This design was run with a modified .lib file in place of the original IHP SG13G2 PDK's. Gate delays, capacitances and power were changed (see the excerpt below), so these are not the results of the original IHP SG13G2. The PDK's .lef, .gds and wire RC files are unchanged.

===== src/rtl/spmv_issue_ctrl.sv =====
// rtl/spmv_issue_ctrl.sv - CSR SpMV issue sequencer with same-row read-after-write hazard stalls
// Optional feature macro: SPMV_STALL_CNT_EN adds the o_stall_cnt hazard-bubble counter.
module spmv_issue_ctrl #(
  parameter int N_ROWS   = 16,
  parameter int PIPE_LAT = 2
) (
  input  logic                    i_clk,
  input  logic                    i_rstn,
  input  logic                    i_start,
  input  logic [7:0]              i_nnz,
  input  logic [8*(N_ROWS+1)-1:0] i_row_ptr,
  output logic                    o_rd_en,
  output logic [7:0]              o_rd_addr,
  output logic                    o_wr_en,
  output logic [7:0]              o_count,
  output logic                    o_busy,
  output logic                    o_done
`ifdef SPMV_STALL_CNT_EN
  ,
  output logic [15:0]             o_stall_cnt
`endif
);

  localparam int ROW_W = (N_ROWS > 1) ? $clog2(N_ROWS) : 1;

  localparam logic [1:0] S_IDLE  = 2'd0;
  localparam logic [1:0] S_ISSUE = 2'd1;
  localparam logic [1:0] S_DRAIN = 2'd2;
  localparam logic [1:0] S_DONE  = 2'd3;

  logic [1:0]                      state_q, state_d;
  logic [7:0]                      idx_q, idx_d;
  logic [7:0]                      nnz_q, nnz_d;
  logic [8*(N_ROWS+1)-1:0]         row_ptr_q, row_ptr_d;

  // In-flight pipe: entry 0 is the newest issue, entry PIPE_LAT-1 is write-back.
  logic [PIPE_LAT-1:0]             pipe_vld_q, pipe_vld_d;
  logic [PIPE_LAT-1:0]             pipe_rv_q, pipe_rv_d;
  logic [PIPE_LAT-1:0][ROW_W-1:0]  pipe_row_q, pipe_row_d;
  logic [PIPE_LAT-1:0][7:0]        pipe_cnt_q, pipe_cnt_d;

`ifdef SPMV_STALL_CNT_EN
  logic [15:0]                     stall_cnt_q, stall_cnt_d;
`endif

  logic [8:0]                      idx_p1;
  logic                            cand_rv;
  logic [ROW_W-1:0]                cand_row;
  logic                            hazard;
  logic                            issue;
  logic                            last_issue;
  logic                            drain_empty;

  assign idx_p1 = {1'b0, idx_q} + 9'd1;

  // First row whose pointer window (row_ptr[k], row_ptr[k+1]] holds idx+1.
  always_comb begin
    cand_rv  = 1'b0;
    cand_row = '0;
    for (int k = 0; k < N_ROWS; k++) begin
      if (!cand_rv &&
          ({1'b0, row_ptr_q[8*k +: 8]} < idx_p1) &&
          (idx_p1 <= {1'b0, row_ptr_q[8*(k+1) +: 8]})) begin
        cand_rv  = 1'b1;
        cand_row = ROW_W'(k);
      end
    end
  end

  always_comb begin
    hazard = 1'b0;
    for (int i = 0; i < PIPE_LAT; i++) begin
      if (pipe_vld_q[i] && pipe_rv_q[i] && cand_rv && (pipe_row_q[i] == cand_row)) begin
        hazard = 1'b1;
      end
    end
  end

  // The exit entry leaves this cycle, so only the younger entries gate DONE.
  always_comb begin
    drain_empty = 1'b1;
    for (int i = 0; i < PIPE_LAT - 1; i++) begin
      if (pipe_vld_q[i]) begin
        drain_empty = 1'b0;
      end
    end
  end

  assign issue      = (state_q == S_ISSUE) && !hazard;
  assign last_issue = issue && (idx_q == (nnz_q - 8'd1));

  always_comb begin
    state_d   = state_q;
    idx_d     = idx_q;
    nnz_d     = nnz_q;
    row_ptr_d = row_ptr_q;
`ifdef SPMV_STALL_CNT_EN
    stall_cnt_d = stall_cnt_q;
`endif

    case (state_q)
      S_IDLE: begin
        if (i_start) begin
          nnz_d     = i_nnz;
          row_ptr_d = i_row_ptr;
          idx_d     = 8'd0;
          state_d   = (i_nnz != 8'd0) ? S_ISSUE : S_DONE;
`ifdef SPMV_STALL_CNT_EN
          stall_cnt_d = 16'd0;
`endif
        end
      end
      S_ISSUE: begin
        if (issue) begin
          idx_d = idx_q + 8'd1;
          if (last_issue) begin
            state_d = S_DRAIN;
          end
        end
`ifdef SPMV_STALL_CNT_EN
        if (hazard && (stall_cnt_q != 16'hFFFF)) begin
          stall_cnt_d = stall_cnt_q + 16'd1;
        end
`endif
      end
      S_DRAIN: begin
        if (drain_empty) begin
          state_d = S_DONE;
        end
      end
      default: begin
        state_d = S_IDLE;
      end
    endcase
  end

  always_comb begin
    pipe_vld_d    = '0;
    pipe_rv_d     = '0;
    pipe_row_d    = '0;
    pipe_cnt_d    = '0;
    pipe_vld_d[0] = issue;
    pipe_rv_d[0]  = issue && cand_rv;
    pipe_row_d[0] = issue ? cand_row : '0;
    pipe_cnt_d[0] = issue ? idx_p1[7:0] : 8'd0;
    for (int i = 1; i < PIPE_LAT; i++) begin
      pipe_vld_d[i] = pipe_vld_q[i-1];
      pipe_rv_d[i]  = pipe_rv_q[i-1];
      pipe_row_d[i] = pipe_row_q[i-1];
      pipe_cnt_d[i] = pipe_cnt_q[i-1];
    end
  end

  always_ff @(posedge i_clk or negedge i_rstn) begin
    if (!i_rstn) begin
      state_q    <= S_IDLE;
      idx_q      <= 8'd0;
      nnz_q      <= 8'd0;
      row_ptr_q  <= '0;
      pipe_vld_q <= '0;
      pipe_rv_q  <= '0;
      pipe_row_q <= '0;
      pipe_cnt_q <= '0;
`ifdef SPMV_STALL_CNT_EN
      stall_cnt_q <= 16'd0;
`endif
    end else begin
      state_q    <= state_d;
      idx_q      <= idx_d;
      nnz_q      <= nnz_d;
      row_ptr_q  <= row_ptr_d;
      pipe_vld_q <= pipe_vld_d;
      pipe_rv_q  <= pipe_rv_d;
      pipe_row_q <= pipe_row_d;
      pipe_cnt_q <= pipe_cnt_d;
`ifdef SPMV_STALL_CNT_EN
      stall_cnt_q <= stall_cnt_d;
`endif
    end
  end

  assign o_rd_en   = issue;
  assign o_rd_addr = issue ? idx_q : 8'd0;
  assign o_wr_en   = pipe_vld_q[PIPE_LAT-1];
  assign o_count   = pipe_cnt_q[PIPE_LAT-1];
  assign o_busy    = (state_q == S_ISSUE) || (state_q == S_DRAIN);
  assign o_done    = (state_q == S_DONE);
`ifdef SPMV_STALL_CNT_EN
  assign o_stall_cnt = stall_cnt_q;
`endif

endmodule

===== config.mk =====
export PLATFORM = ihp-sg13g2
export DESIGN_NAME = spmv_issue_ctrl
export DESIGN_NICKNAME = d
export VERILOG_FILES = /design/src/rtl/spmv_issue_ctrl.sv
export SDC_FILE = /design/constraint.sdc
export NUM_CORES = 1
export LEC_CHECK = 0
export BUFFER_PORTS_ARGS = -buffer_cell sg13g2_buf_2
export CORE_MARGIN = 24
export CORE_UTILIZATION = 45
export CTS_BUF_LIST = sg13g2_buf_4
export DETAILED_ROUTE_END_ITERATION = 16
export LIB_FILES = /design/modified/sg13g2_stdcell_typ_1p20V_25C.lib
export PLACE_DENSITY_LB_ADDON = 0.2
export SLEW_MARGIN = 20
export SYNTH_ARGS = -nofsm -noshare
export SYNTH_HDL_FRONTEND = slang
export SYNTH_SLANG_ARGS = --single-unit
export TNS_END_PERCENT = 10

===== constraint.sdc =====
create_clock -name i_clk -period 3.2 [get_ports i_clk]
set_input_delay 0.16 -clock i_clk [delete_from_list [all_inputs] [get_ports i_clk]]
set_output_delay 0.16 -clock i_clk [all_outputs]
set_load 0.02 [all_outputs]

===== ihp-sg13g2_excerpts/config.mk =====
# Some lines of ihp-sg13g2/config.mk
# A value set with ?= is a default, which the design's own settings replace.
export DONT_USE_CELLS += \
sg13g2_lgcp_1 \
sg13g2_sighold \
sg13g2_slgcp_1 \
sg13g2_dfrbp_2
export IO_PLACER_V ?= Metal2
export IO_PLACER_H ?= Metal3
export CORE_MARGIN ?= 17.5
export PLACE_DENSITY ?= 0.65
export MIN_ROUTING_LAYER    ?= Metal2
export MAX_ROUTING_LAYER    ?= Metal5

===== ihp-sg13g2_excerpts/tech.lef =====
# Some lines of ihp-sg13g2/lef/sg13g2_tech.lef
LAYER Metal2
  TYPE ROUTING ;
  DIRECTION VERTICAL ;
  PITCH 0.48 ;
  WIDTH 0.20 ;
END Metal2
LAYER Metal3
  TYPE ROUTING ;
  DIRECTION HORIZONTAL ;
  PITCH 0.42 ;
  WIDTH 0.20 ;
END Metal3
LAYER Metal4
  TYPE ROUTING ;
  DIRECTION VERTICAL ;
  PITCH 0.48 ;
  WIDTH 0.20 ;
END Metal4
LAYER Metal5
  TYPE ROUTING ;
  DIRECTION HORIZONTAL ;
  PITCH 0.42 ;
  WIDTH 0.20 ;
END Metal5
# Some lines of ihp-sg13g2/lef/sg13g2_stdcell.lef
SITE CoreSite
  CLASS CORE ;
  SIZE 0.48 BY 3.78 ;
END CoreSite

===== ihp-sg13g2_excerpts/setRC.tcl =====
# Some lines of ihp-sg13g2/setRC.tcl
# kohm/um and pF/um, for estimates until the routed wires are extracted.
set_layer_rc -layer Metal2 -resistance 2.53519E-03 -capacitance 1.69121E-04
set_layer_rc -layer Metal3 -resistance 1.54329E-03 -capacitance 1.82832E-04
set_layer_rc -layer Metal4 -resistance 6.31424E-04 -capacitance 1.66454E-04
set_layer_rc -layer Metal5 -resistance 6.84051E-04 -capacitance 8.57431E-05
set_wire_rc -signal -resistance 2.07259E-03 -capacitance 1.73072E-04
set_wire_rc -clock -resistance 2.48603E-03 -capacitance 1.44812E-04

===== ihp-sg13g2_excerpts/modified/cells.lib =====
/* modified .lib (not the original values) */
/* Excerpt of the modified library that the flow read. Cells: for some kinds of gate, the type with
   the most instances after synthesis. It also covers part of the worst setup path after synthesis.
   Delay tables are given for some arcs of that path, cut to the rows and columns near its slews and
   loads. Of an arc's conditions, only those that set its delay on the path are kept. Further tables
   are examples, with their first few index points only. Other cells, attributes and tables are
   omitted. */
/* /design/modified/sg13g2_stdcell_typ_1p20V_25C.lib (modified) */
library (sg13g2_stdcell_typ_1p20V_25C) {
  delay_model : table_lookup;
  capacitive_load_unit (1,pf);
  leakage_power_unit : "1pW";
  time_unit : "1ns";
  voltage_unit : "1V";
  nom_voltage : 1.2;
  power_lut_template (POWER_7x7ds1) {
    variable_1 : input_transition_time;
    variable_2 : total_output_net_capacitance;
  }
  lu_table_template (TIMING_DELAY_7x7ds1) {
    variable_1 : input_net_transition;
    variable_2 : total_output_net_capacitance;
  }
  power_lut_template (passive_POWER_7x1ds1) {
    variable_1 : input_transition_time;
  }
  cell (sg13g2_a21oi_1) {
    area : 9.072;
    cell_leakage_power : 49.2251;
    pin (Y) {
      direction : "output";
      function : "!((A1*A2)+B1)";
      timing () {
        related_pin : "A2";
        timing_sense : negative_unate;
        timing_type : combinational;
        cell_fall (TIMING_DELAY_7x7ds1) {
          index_1 ("0.0186, 0.0966");
          index_2 ("0.001, 0.0234");
          values ( \
            "0.0393538, 0.124419", \
            "0.0652727, 0.158025" \
          );
        }
      }
    }
    pin (A1) {
      direction : "input";
      capacitance : 0.00316462;
      rise_capacitance : 0.00313522;
      fall_capacitance : 0.00319402;
    }
    pin (A2) {
      direction : "input";
      capacitance : 0.00320196;
      rise_capacitance : 0.00325061;
      fall_capacitance : 0.00315332;
    }
    pin (B1) {
      direction : "input";
      capacitance : 0.0030222;
      rise_capacitance : 0.00309624;
      fall_capacitance : 0.00294818;
    }
  }
  cell (sg13g2_and2_1) {
    area : 9.072;
    cell_leakage_power : 72.9333;
    pin (X) {
      direction : "output";
      function : "(A*B)";
    }
    pin (A) {
      direction : "input";
      capacitance : 0.00256799;
      rise_capacitance : 0.00256981;
      fall_capacitance : 0.00256615;
    }
    pin (B) {
      direction : "input";
      capacitance : 0.00256148;
      rise_capacitance : 0.00261539;
      fall_capacitance : 0.00250757;
    }
  }
  cell (sg13g2_and4_1) {
    area : 14.5152;
    pin (X) {
      direction : "output";
      function : "(A*B*C*D)";
      timing () {
        related_pin : "C";
        timing_sense : positive_unate;
        timing_type : combinational;
        cell_rise (TIMING_DELAY_7x7ds1) {
          index_1 ("0.0186, 0.0966");
          index_2 ("0.001, 0.0234, 0.039");
          values ( \
            "0.108542, 0.175114, 0.21121", \
            "0.131188, 0.197991, 0.234342" \
          );
        }
      }
    }
    pin (A) {
      direction : "input";
      capacitance : 0.00239347;
      rise_capacitance : 0.00237996;
      fall_capacitance : 0.00240697;
    }
    pin (B) {
      direction : "input";
      capacitance : 0.00252075;
      rise_capacitance : 0.00255556;
      fall_capacitance : 0.00248592;
    }
    pin (C) {
      direction : "input";
      capacitance : 0.0025161;
      rise_capacitance : 0.00256032;
      fall_capacitance : 0.00247188;
    }
    pin (D) {
      direction : "input";
      capacitance : 0.00252414;
      rise_capacitance : 0.00257789;
      fall_capacitance : 0.00247038;
    }
  }
  cell (sg13g2_buf_1) {
    area : 7.2576;
    cell_leakage_power : 52.9522;
    pin (X) {
      direction : "output";
      function : "A";
    }
    pin (A) {
      direction : "input";
      capacitance : 0.00321401;
      rise_capacitance : 0.00325568;
      fall_capacitance : 0.00317235;
    }
  }
  cell (sg13g2_buf_2) {
    area : 9.072;
    pin (X) {
      direction : "output";
      function : "A";
      timing () {
        related_pin : "A";
        timing_sense : positive_unate;
        timing_type : combinational;
        cell_fall (TIMING_DELAY_7x7ds1) {
          index_1 ("0.0186, 0.0966");
          index_2 ("0.001, 0.0468");
          values ( \
            "0.0689839, 0.138502", \
            "0.109981, 0.180968" \
          );
        }
      }
    }
    pin (A) {
      direction : "input";
      capacitance : 0.00371935;
      rise_capacitance : 0.00378146;
      fall_capacitance : 0.00365724;
    }
  }
  cell (sg13g2_dfrbpq_1) {
    area : 48.9888;
    cell_leakage_power : 439.044;
    pin (Q) {
      direction : "output";
      function : "IQ";
      timing () {
        related_pin : "CLK";
        timing_sense : non_unate;
        timing_type : rising_edge;
        cell_rise (TIMING_DELAY_7x7ds1) {
          index_1 ("0.0186, 0.0966, 0.174");
          index_2 ("0.001, 0.0234");
          values ( \
            "0.173506, 0.245927", \
            "0.21521, 0.288269", \
            "0.243703, 0.316628" \
          );
        }
      }
    }
    pin (CLK) {
      direction : "input";
      capacitance : 0.00296356;
      rise_capacitance : 0.0031772;
      fall_capacitance : 0.0027143;
      internal_power () {
        rise_power (passive_POWER_7x1ds1) {
          index_1 ("0.0186, 0.0966");
          values ( \
            "0.013698, 0.013219" \
          );
        }
      }
    }
    pin (D) {
      direction : "input";
      capacitance : 0.00151899;
      rise_capacitance : 0.0015082;
      fall_capacitance : 0.0015298;
    }
    pin (RESET_B) {
      direction : "input";
      capacitance : 0.00544273;
      rise_capacitance : 0.00545335;
      fall_capacitance : 0.00543387;
    }
    ff (IQ,IQN) {
      clear : "RESET_B'";
      clocked_on : "CLK";
      next_state : "D";
    }
  }
  cell (sg13g2_inv_1) {
    area : 5.4432;
    cell_leakage_power : 42.2121;
    pin (Y) {
      direction : "output";
      function : "!(A)";
      timing () {
        related_pin : "A";
        timing_sense : negative_unate;
        timing_type : combinational;
        cell_rise (TIMING_DELAY_7x7ds1) {
          index_1 ("0.0186, 0.0966");
          index_2 ("0.001, 0.0234, 0.039");
          values ( \
            "0.0246776, 0.101876, 0.153764", \
            "0.0478001, 0.152855, 0.20681" \
          );
        }
      }
    }
    pin (A) {
      direction : "input";
      capacitance : 0.00375636;
      rise_capacitance : 0.00382415;
      fall_capacitance : 0.00368858;
    }
  }
  cell (sg13g2_mux2_1) {
    area : 18.144;
    cell_leakage_power : 125.633;
    pin (X) {
      direction : "output";
      function : "(!S*A0)+(S*A1)";
      timing () {
        related_pin : "A0";
        timing_sense : positive_unate;
        timing_type : combinational;
        cell_rise (TIMING_DELAY_7x7ds1) {
          index_1 ("0.0186, 0.0966, 0.174");
          index_2 ("0.001, 0.0234, 0.039");
          values ( \
            "0.0552114, 0.104564, 0.135585", \
            "0.0800298, 0.129615, 0.160704", \
            "0.0969185, 0.147128, 0.178316" \
          );
        }
      }
      internal_power () {
        related_pin : "S";
        rise_power (POWER_7x7ds1) {
          index_1 ("0.0186, 0.0966, 0.174");
          index_2 ("0.001, 0.0234");
          values ( \
            "0.00771525, 0.00803876", \
            "0.00763762, 0.00794472", \
            "0.0076111, 0.00785802" \
          );
        }
      }
    }
    pin (A0) {
      direction : "input";
      capacitance : 0.00367033;
      rise_capacitance : 0.00372637;
      fall_capacitance : 0.00361427;
    }
    pin (A1) {
      direction : "input";
      capacitance : 0.00380769;
      rise_capacitance : 0.00386351;
      fall_capacitance : 0.00375186;
    }
    pin (S) {
      direction : "input";
      capacitance : 0.00666641;
      rise_capacitance : 0.0067275;
      fall_capacitance : 0.00660532;
    }
  }
  cell (sg13g2_nand2_1) {
    area : 7.2576;
    cell_leakage_power : 53.6221;
    pin (Y) {
      direction : "output";
      function : "!(A*B)";
      timing () {
        related_pin : "A";
        timing_sense : negative_unate;
        timing_type : combinational;
        cell_rise (TIMING_DELAY_7x7ds1) {
          index_1 ("0.0186, 0.0966, 0.174");
          index_2 ("0.001, 0.0234");
          values ( \
            "0.0188559, 0.072094", \
            "0.0362756, 0.107496", \
            "0.0449688, 0.135546" \
          );
        }
      }
    }
    pin (A) {
      direction : "input";
      capacitance : 0.00317452;
      rise_capacitance : 0.0032204;
      fall_capacitance : 0.00312864;
    }
    pin (B) {
      direction : "input";
      capacitance : 0.00327593;
      rise_capacitance : 0.00340563;
      fall_capacitance : 0.00314622;
    }
  }
  cell (sg13g2_nor2_1) {
    area : 7.2576;
    cell_leakage_power : 43.1202;
    pin (Y) {
      direction : "output";
      function : "!(A+B)";
    }
    pin (A) {
      direction : "input";
      capacitance : 0.00334475;
      rise_capacitance : 0.0033134;
      fall_capacitance : 0.0033761;
    }
    pin (B) {
      direction : "input";
      capacitance : 0.00321097;
      rise_capacitance : 0.00329205;
      fall_capacitance : 0.00312987;
    }
  }
  cell (sg13g2_nor4_1) {
    area : 10.8864;
    pin (Y) {
      direction : "output";
      function : "!(A+B+C+D)";
      timing () {
        related_pin : "C";
        timing_sense : negative_unate;
        timing_type : combinational;
        cell_rise (TIMING_DELAY_7x7ds1) {
          index_1 ("0.0186, 0.0966");
          index_2 ("0.001, 0.0234");
          values ( \
            "0.107395, 0.401003", \
            "0.133723, 0.429426" \
          );
        }
      }
    }
    pin (A) {
      direction : "input";
      capacitance : 0.00328543;
      rise_capacitance : 0.00324764;
      fall_capacitance : 0.0033232;
    }
    pin (B) {
      direction : "input";
      capacitance : 0.0033033;
      rise_capacitance : 0.00329326;
      fall_capacitance : 0.00331333;
    }
    pin (C) {
      direction : "input";
      capacitance : 0.00326956;
      rise_capacitance : 0.00328479;
      fall_capacitance : 0.00325433;
    }
    pin (D) {
      direction : "input";
      capacitance : 0.00311585;
      rise_capacitance : 0.00321691;
      fall_capacitance : 0.0030148;
    }
  }
  cell (sg13g2_o21ai_1) {
    area : 9.072;
    cell_leakage_power : 89.9144;
    pin (Y) {
      direction : "output";
      function : "!((A1+A2)*B1)";
      timing () {
        related_pin : "B1";
        timing_sense : negative_unate;
        timing_type : combinational;
        when : "(!A1 * A2)";
        cell_fall (TIMING_DELAY_7x7ds1) {
          index_1 ("0.0186, 0.0966, 0.174");
          index_2 ("0.001, 0.0234, 0.039");
          values ( \
            "0.0213727, 0.0877947, 0.132779", \
            "0.0359231, 0.115433, 0.161095", \
            "0.0436496, 0.139061, 0.18782" \
          );
        }
      }
      internal_power () {
        related_pin : "B1";
        rise_power (POWER_7x7ds1) {
          index_1 ("0.0186, 0.0966");
          index_2 ("0.001, 0.0234");
          values ( \
            "0.00167436, 0.0021821", \
            "0.00152273, 0.00194875" \
          );
        }
      }
    }
    pin (A1) {
      direction : "input";
      capacitance : 0.00354013;
      rise_capacitance : 0.00363739;
      fall_capacitance : 0.00344287;
    }
    pin (A2) {
      direction : "input";
      capacitance : 0.00350763;
      rise_capacitance : 0.00370392;
      fall_capacitance : 0.00331134;
    }
    pin (B1) {
      direction : "input";
      capacitance : 0.00337011;
      rise_capacitance : 0.0034646;
      fall_capacitance : 0.00327562;
    }
  }
  cell (sg13g2_or4_1) {
    area : 14.5152;
    cell_leakage_power : 78.1887;
    pin (X) {
      direction : "output";
      function : "(A+B+C+D)";
      timing () {
        related_pin : "A";
        timing_sense : positive_unate;
        timing_type : combinational;
        cell_fall (TIMING_DELAY_7x7ds1) {
          index_1 ("0.0186, 0.0966");
          index_2 ("0.001, 0.0234");
          values ( \
            "0.197504, 0.28969", \
            "0.225261, 0.317423" \
          );
        }
      }
    }
    pin (A) {
      direction : "input";
      capacitance : 0.00328657;
      rise_capacitance : 0.0033033;
      fall_capacitance : 0.00326984;
    }
    pin (B) {
      direction : "input";
      capacitance : 0.00317138;
      rise_capacitance : 0.00321596;
      fall_capacitance : 0.00312682;
    }
    pin (C) {
      direction : "input";
      capacitance : 0.00312978;
      rise_capacitance : 0.00319452;
      fall_capacitance : 0.00306504;
    }
    pin (D) {
      direction : "input";
      capacitance : 0.00302551;
      rise_capacitance : 0.00315794;
      fall_capacitance : 0.00289307;
    }
  }
  cell (sg13g2_xnor2_1) {
    area : 14.5152;
    cell_leakage_power : 144.128;
    pin (Y) {
      direction : "output";
      function : "!(A^B)";
      timing () {
        related_pin : "A";
        timing_sense : non_unate;
        timing_type : combinational;
        cell_rise (TIMING_DELAY_7x7ds1) {
          index_1 ("0.0186, 0.0966");
          index_2 ("0.001, 0.0234, 0.039");
          values ( \
            "0.0364454, 0.124898, 0.185152", \
            "0.0548983, 0.146451, 0.206949" \
          );
        }
      }
    }
    pin (A) {
      direction : "input";
      capacitance : 0.00562179;
      rise_capacitance : 0.00565498;
      fall_capacitance : 0.0055886;
    }
    pin (B) {
      direction : "input";
      capacitance : 0.00508831;
      rise_capacitance : 0.00510961;
      fall_capacitance : 0.00506701;
    }
  }
}

# results with the modified .lib
* The excerpt's cells in the synthesized netlist
** Cells by type
- dfrbpq_1 :: number 182, total area 8916.0 um2
- o21ai_1 :: number 123, total area 1115.9 um2
- mux2_1 :: number 101, total area 1832.5 um2
- a21oi_1 :: number 97, total area 880.0 um2
- nand2_1 :: number 94, total area 682.2 um2
- nor2_1 :: number 60, total area 435.5 um2
- inv_1 :: number 56, total area 304.8 um2
- nor4_1 :: number 45, total area 489.9 um2
- buf_1 :: number 40, total area 290.3 um2
- buf_2 :: number 27, total area 244.9 um2
- or4_1 :: number 24, total area 348.4 um2
- and2_1 :: number 18, total area 163.3 um2
- xnor2_1 :: number 14, total area 203.2 um2
- and4_1 :: number 7, total area 101.6 um2
- types not in the excerpt (22) :: number 413, total area 5008.8 um2
- total :: number 1301, total area 21017.2 um2

* Worst setup path after synthesis, arc by arc
Ideal clock, no wire load.
** Launch
- Path type :: reg-to-output
- Clock arrival at the launching flip-flop :: 0.0000 ns
** Arc by arc
- dfrbpq_1 :: timing arc CLK to Q, edge in and out rise to rise, slew at the input 0.0000 ns, fanout 1, load 0.0124 pF, cell delay 0.2002 ns, arrival at the output 0.2002 ns
- buf_8 :: timing arc A to X, edge in and out rise to rise, slew at the input 0.0675 ns, fanout 10, load 0.0329 pF, cell delay 0.1041 ns, arrival at the output 0.3044 ns
- and4_1 :: timing arc C to X, edge in and out rise to rise, slew at the input 0.0360 ns, fanout 1, load 0.0124 pF, cell delay 0.1474 ns, arrival at the output 0.4518 ns
- buf_8 :: timing arc A to X, edge in and out rise to rise, slew at the input 0.0599 ns, fanout 7, load 0.0674 pF, cell delay 0.1154 ns, arrival at the output 0.5672 ns
- buf_16 :: timing arc A to X, edge in and out rise to rise, slew at the input 0.0542 ns, fanout 10, load 0.0520 pF, cell delay 0.0942 ns, arrival at the output 0.6613 ns
- buf_8 :: timing arc A to X, edge in and out rise to rise, slew at the input 0.0321 ns, fanout 10, load 0.0317 pF, cell delay 0.0841 ns, arrival at the output 0.7454 ns
- a21oi_1 :: timing arc A2 to Y, edge in and out rise to fall, slew at the input 0.0336 ns, fanout 1, load 0.0033 pF, cell delay 0.0531 ns, arrival at the output 0.7986 ns
- or4_1 :: timing arc A to X, edge in and out fall to fall, slew at the input 0.0426 ns, fanout 1, load 0.0031 pF, cell delay 0.2147 ns, arrival at the output 1.0132 ns
- a221oi_1 :: timing arc B2 to Y, edge in and out fall to rise, slew at the input 0.0450 ns, fanout 1, load 0.0035 pF, cell delay 0.1252 ns, arrival at the output 1.1385 ns
- o21ai_1 :: timing arc B1 to Y, edge in and out rise to fall, slew at the input 0.1026 ns, fanout 1, load 0.0037 pF, cell delay 0.0461 ns, arrival at the output 1.1846 ns
- buf_2 :: timing arc A to X, edge in and out fall to fall, slew at the input 0.0353 ns, fanout 6, load 0.0214 pF, cell delay 0.1088 ns, arrival at the output 1.2934 ns
- nor2b_2 :: timing arc B_N to Y, edge in and out fall to fall, slew at the input 0.0515 ns, fanout 3, load 0.0130 pF, cell delay 0.1115 ns, arrival at the output 1.4049 ns
- or4_1 :: timing arc A to X, edge in and out fall to fall, slew at the input 0.0572 ns, fanout 2, load 0.0066 pF, cell delay 0.2343 ns, arrival at the output 1.6392 ns
- a21oi_1 :: timing arc A2 to Y, edge in and out fall to rise, slew at the input 0.0568 ns, fanout 3, load 0.0099 pF, cell delay 0.1098 ns, arrival at the output 1.7490 ns
- a221oi_1 :: timing arc B2 to Y, edge in and out rise to fall, slew at the input 0.1078 ns, fanout 2, load 0.0064 pF, cell delay 0.0973 ns, arrival at the output 1.8462 ns
- nor4_1 :: timing arc C to Y, edge in and out fall to rise, slew at the input 0.0817 ns, fanout 1, load 0.0032 pF, cell delay 0.1577 ns, arrival at the output 2.0040 ns
- a221oi_1 :: timing arc A2 to Y, edge in and out rise to fall, slew at the input 0.1330 ns, fanout 2, load 0.0153 pF, cell delay 0.1523 ns, arrival at the output 2.1563 ns
- buf_8 :: timing arc A to X, edge in and out fall to fall, slew at the input 0.1271 ns, fanout 10, load 0.0661 pF, cell delay 0.1510 ns, arrival at the output 2.3072 ns
- buf_8 :: timing arc A to X, edge in and out fall to fall, slew at the input 0.0489 ns, fanout 10, load 0.0334 pF, cell delay 0.1005 ns, arrival at the output 2.4077 ns
- nor3_1 :: timing arc B to Y, edge in and out fall to rise, slew at the input 0.0327 ns, fanout 1, load 0.0200 pF, cell delay 0.2696 ns, arrival at the output 2.6773 ns
** End of the path
- Data arrival time :: 2.6773 ns
- Data required time :: 3.0400 ns
- Setup slack :: 0.3627 ns

# results with the modified .lib
==> metrics <==
total power divided by cell area 505 mW/mm2; worst hold path depth 0; HPWL Detailed 41500 um; kind of critical path reg2out; unrepaired setup endpoints after global routing true; Die ar. 0.0698 mm2; status finished, violations left; top post-synthesis cells by area dfrbpq_1, mux2_1, o21ai_1, a221oi_1, a21oi_1; Area Growth Syn to Fin 27.7%; largest family of logic cells by synthesized area simple AND/OR/NAND/NOR gates; Req. time, crit path 3.04 ns; setup tns final -3.33 ns; share of the synthesized area in the top cell type 42.4%; Yosys Warn Count 1; Final min period 3.54 ns; mux cell area share after synthesis 8.72%; Metal2 wire length 26900 um; Post-DP Area 0.0228 mm2; area fraction in compound gates after synthesis 17.0%; H-tree depth 5; Max-Cap Viols 0; post-synthesis simple-gate area fraction 22.9%; critical path startpoint category flop; Mapped Cells 1301; ratio of cells with drive above 1 in the final layout 19.7%; Nets 1961; Detailed Route Iter0 Violations 824; Hold Slack 0.228 ns; vias in the first global route 11.9k; Worst VDD drop 25.6 mV; CTS tree built; Yosys top cell by area dfrbpq_1; row count 56; DRC Markers 0; number of diodes 0; WL Metal4 3760 um; failing checks max-fanout violations, negative setup slack; area share of xor/xnor cells in the synthesized design 1.11%; post-route ant nets 0; Clock Latency Late Sink 0.51 ns; total core area 0.0457 mm2; Layout fillers 2374; fmax 0.282 GHz; slew margin rel. 84.9%; clk sinks 182; number of buffers added on ports 166; worst hold path type reg2reg; DR pass1 iterations 4; post-DR wirelength/cell 30.9 um; effective utilization at floorplan 46.0%; final worst path period share 111%; Setup violations, final 10; Fin. Hold Viols 0; Pleak 706 nW; Tap Count 0; Pins Over Slew Limit 0; Top FF cell, synth dfrbpq_1; Die W 264 um; mapped cell area 0.0210 mm2; Crit. End Element output pin; Syn Nets 1448; max-fanout violation count 1; antenna violations before repair 0; wirelength, routed 56300 um; via count 12.1k; Worst EP arrival 3.38 ns; count of cell types in the netlist 36; synthesized area per cell 16.2 um2; final non-filler cell area 0.0268 mm2; placed cells 1559; register bit total from synthesis 182; first-pass GRT wire length 83700 um; CTS buffer count 49; GRT overflow 0; sequential area share after synthesis 42.4%; vias per cell 6.63; CTS Buffer Depth 3; worst clock skew 0.0239 ns; Tightest Pin Transition 0.379 ns; critical-path maximum fanout 6; routability cong. 0.533; clock-pin slew on the worst setup and hold paths 0.06 ns; GRT Total Usage 10.4%; largest net degree at the start of global routing 17; I/O pins 167; WL Metal3 25600 um; root buf cell buf_4; DIE HEIGHT 264 um; setup ws final -0.344 ns; Reg2Reg Depth 27; Non-Filler Instances 1822
[power by group]
group | switching, mW | internal, mW
registers | 0.727 | 5.72
clock network | 0.646 | 0.489
logic | 3.47 | 2.51
total | 4.84 | 8.72
[synth_stat cells, types with 3 or more instances]
cell type	count
dfrbpq_1	182
and4_1	7
nor3_2	9
nand3b_1	10
or3_1	4
or2_1	13
nor4_2	9
nor2_1	60
nor2b_1	24
buf_2	27
a221oi_1	64
o21ai_1	123
nand4_1	16
a22oi_1	21
buf_8	19
mux2_1	101
nor2_2	3
a21o_1	32
nand3_1	39
xnor2_1	14
and2_1	18
nor3_1	39
a21oi_1	97
or4_1	24
nand2_1	94
nand2b_1	78
and3_1	7
buf_4	18
nor4_1	45
buf_1	40
inv_1	56
[cell type report]
class / instances / area [um2] / area share [%]
timing repair buffer: 568 / 6210 / 23.1
clock buffer: 49 / 711 / 2.65
sequential: 182 / 8930 / 33.3
inverter: 56 / 319 / 1.19
multi-input combinational: 957 / 10600 / 39.6
clock inverter: 10 / 54.4 / 0.203
[cell usage in the layout (no fill, tap or decap), types with 21 or more instances in the layout]
master	instances
a21o_1	31
a21oi_1	91
a221oi_1	64
a22oi_1	21
buf_1	174
buf_2	215
buf_4	67
dfrbpq_1	175
dlygate4sd3_1	146
inv_1	60
mux2_1	101
nand2_1	94
nand2b_1	78
nand3_1	39
nor2_1	60
nor2b_1	23
nor3_1	33
nor4_1	39
o21ai_1	123
or4_1	24
[worst max-delay path, cell delays in order, from the launching register on]
cell,delay (ns)
dfrbpq_2,0.25
and4_2,0.24
xnor2_1,0.19
nor2_1,0.15
nor4_2,0.19
buf_1,0.15
o21ai_1,0.12
buf_2,0.13
nand4_1,0.06
nand4_1,0.21
and2_1,0.11
a221oi_1,0.15
buf_1,0.15
xnor2_1,0.08
nor4_2,0.25
buf_4,0.23
nor3_1,0.06
buf_2,0.13
[final timing paths]
kind | startpoint | end | slack (ns)
max | idx_q[1] | o_rd_addr[0] | -0.34
min | pipe_cnt_d[13] | o_count[5] | 0.23
max reg2reg | idx_q[1] | pipe_row_d[4] | -0.33
min reg2reg | pipe_cnt_d[13] | o_count[5] | 0.23
max in group asynchronous | i_rstn | row_ptr_q[41] | 1.88
min in group asynchronous | i_rstn | row_ptr_q[108] | 0.42
[registers in the layout, indices dropped and copies added (netlist names), 4 cells and up]
| register | cells |
|---|---|
| idx_q | 8 |
| pipe_row_d | 4 |
| pipe_row_q | 4 |
| pipe_cnt_d | 8 |
| o_count | 8 |
| row_ptr_q | 136 |
| nnz_q | 8 |
[per-stage QoR]
step,power (mW),worst slack [ns],utilization (%)
3_5_place_dp,11.6,0.0727,49.9
5_1_grt,14.3,-0.541,58.7
2_1_floorplan,10.1,0.363,-
6_report,13.6,-0.344,58.7
4_1_cts,13.1,-0.283,57.6
3_3_place_gp,11.5,0.143,49.9
[layer usage]
layer | global-route usage (%) | vias to the layer above | part of all wire, %
Metal4 | 0.429 | 8 | 6.7
Metal3 | 17.0 | 563 | 45
Metal5 | 0 | - | 0.12
Metal1 | - | 5905 | -
Metal2 | 25.2 | 5611 | 48
[what timing repair did]
action	4_1_cts	5_1_grt
gates resized for setup	41	57
setup endpoints to repair	9	31
hold endpoints to repair	148	0
setup buffers	34	25
hold buffers	146	0
cloned	0	0
pin swaps	23	35
[cell families after synthesis]
kind of cell,count (synthesis)
flip-flops,182
XOR/XNOR,16
multiplexers,101
AND/OR/NAND/NOR,502
buffers and inverters,162
AO/OA/AOI/OAI,338
Note: power is estimated with default switching activity, not from simulation.
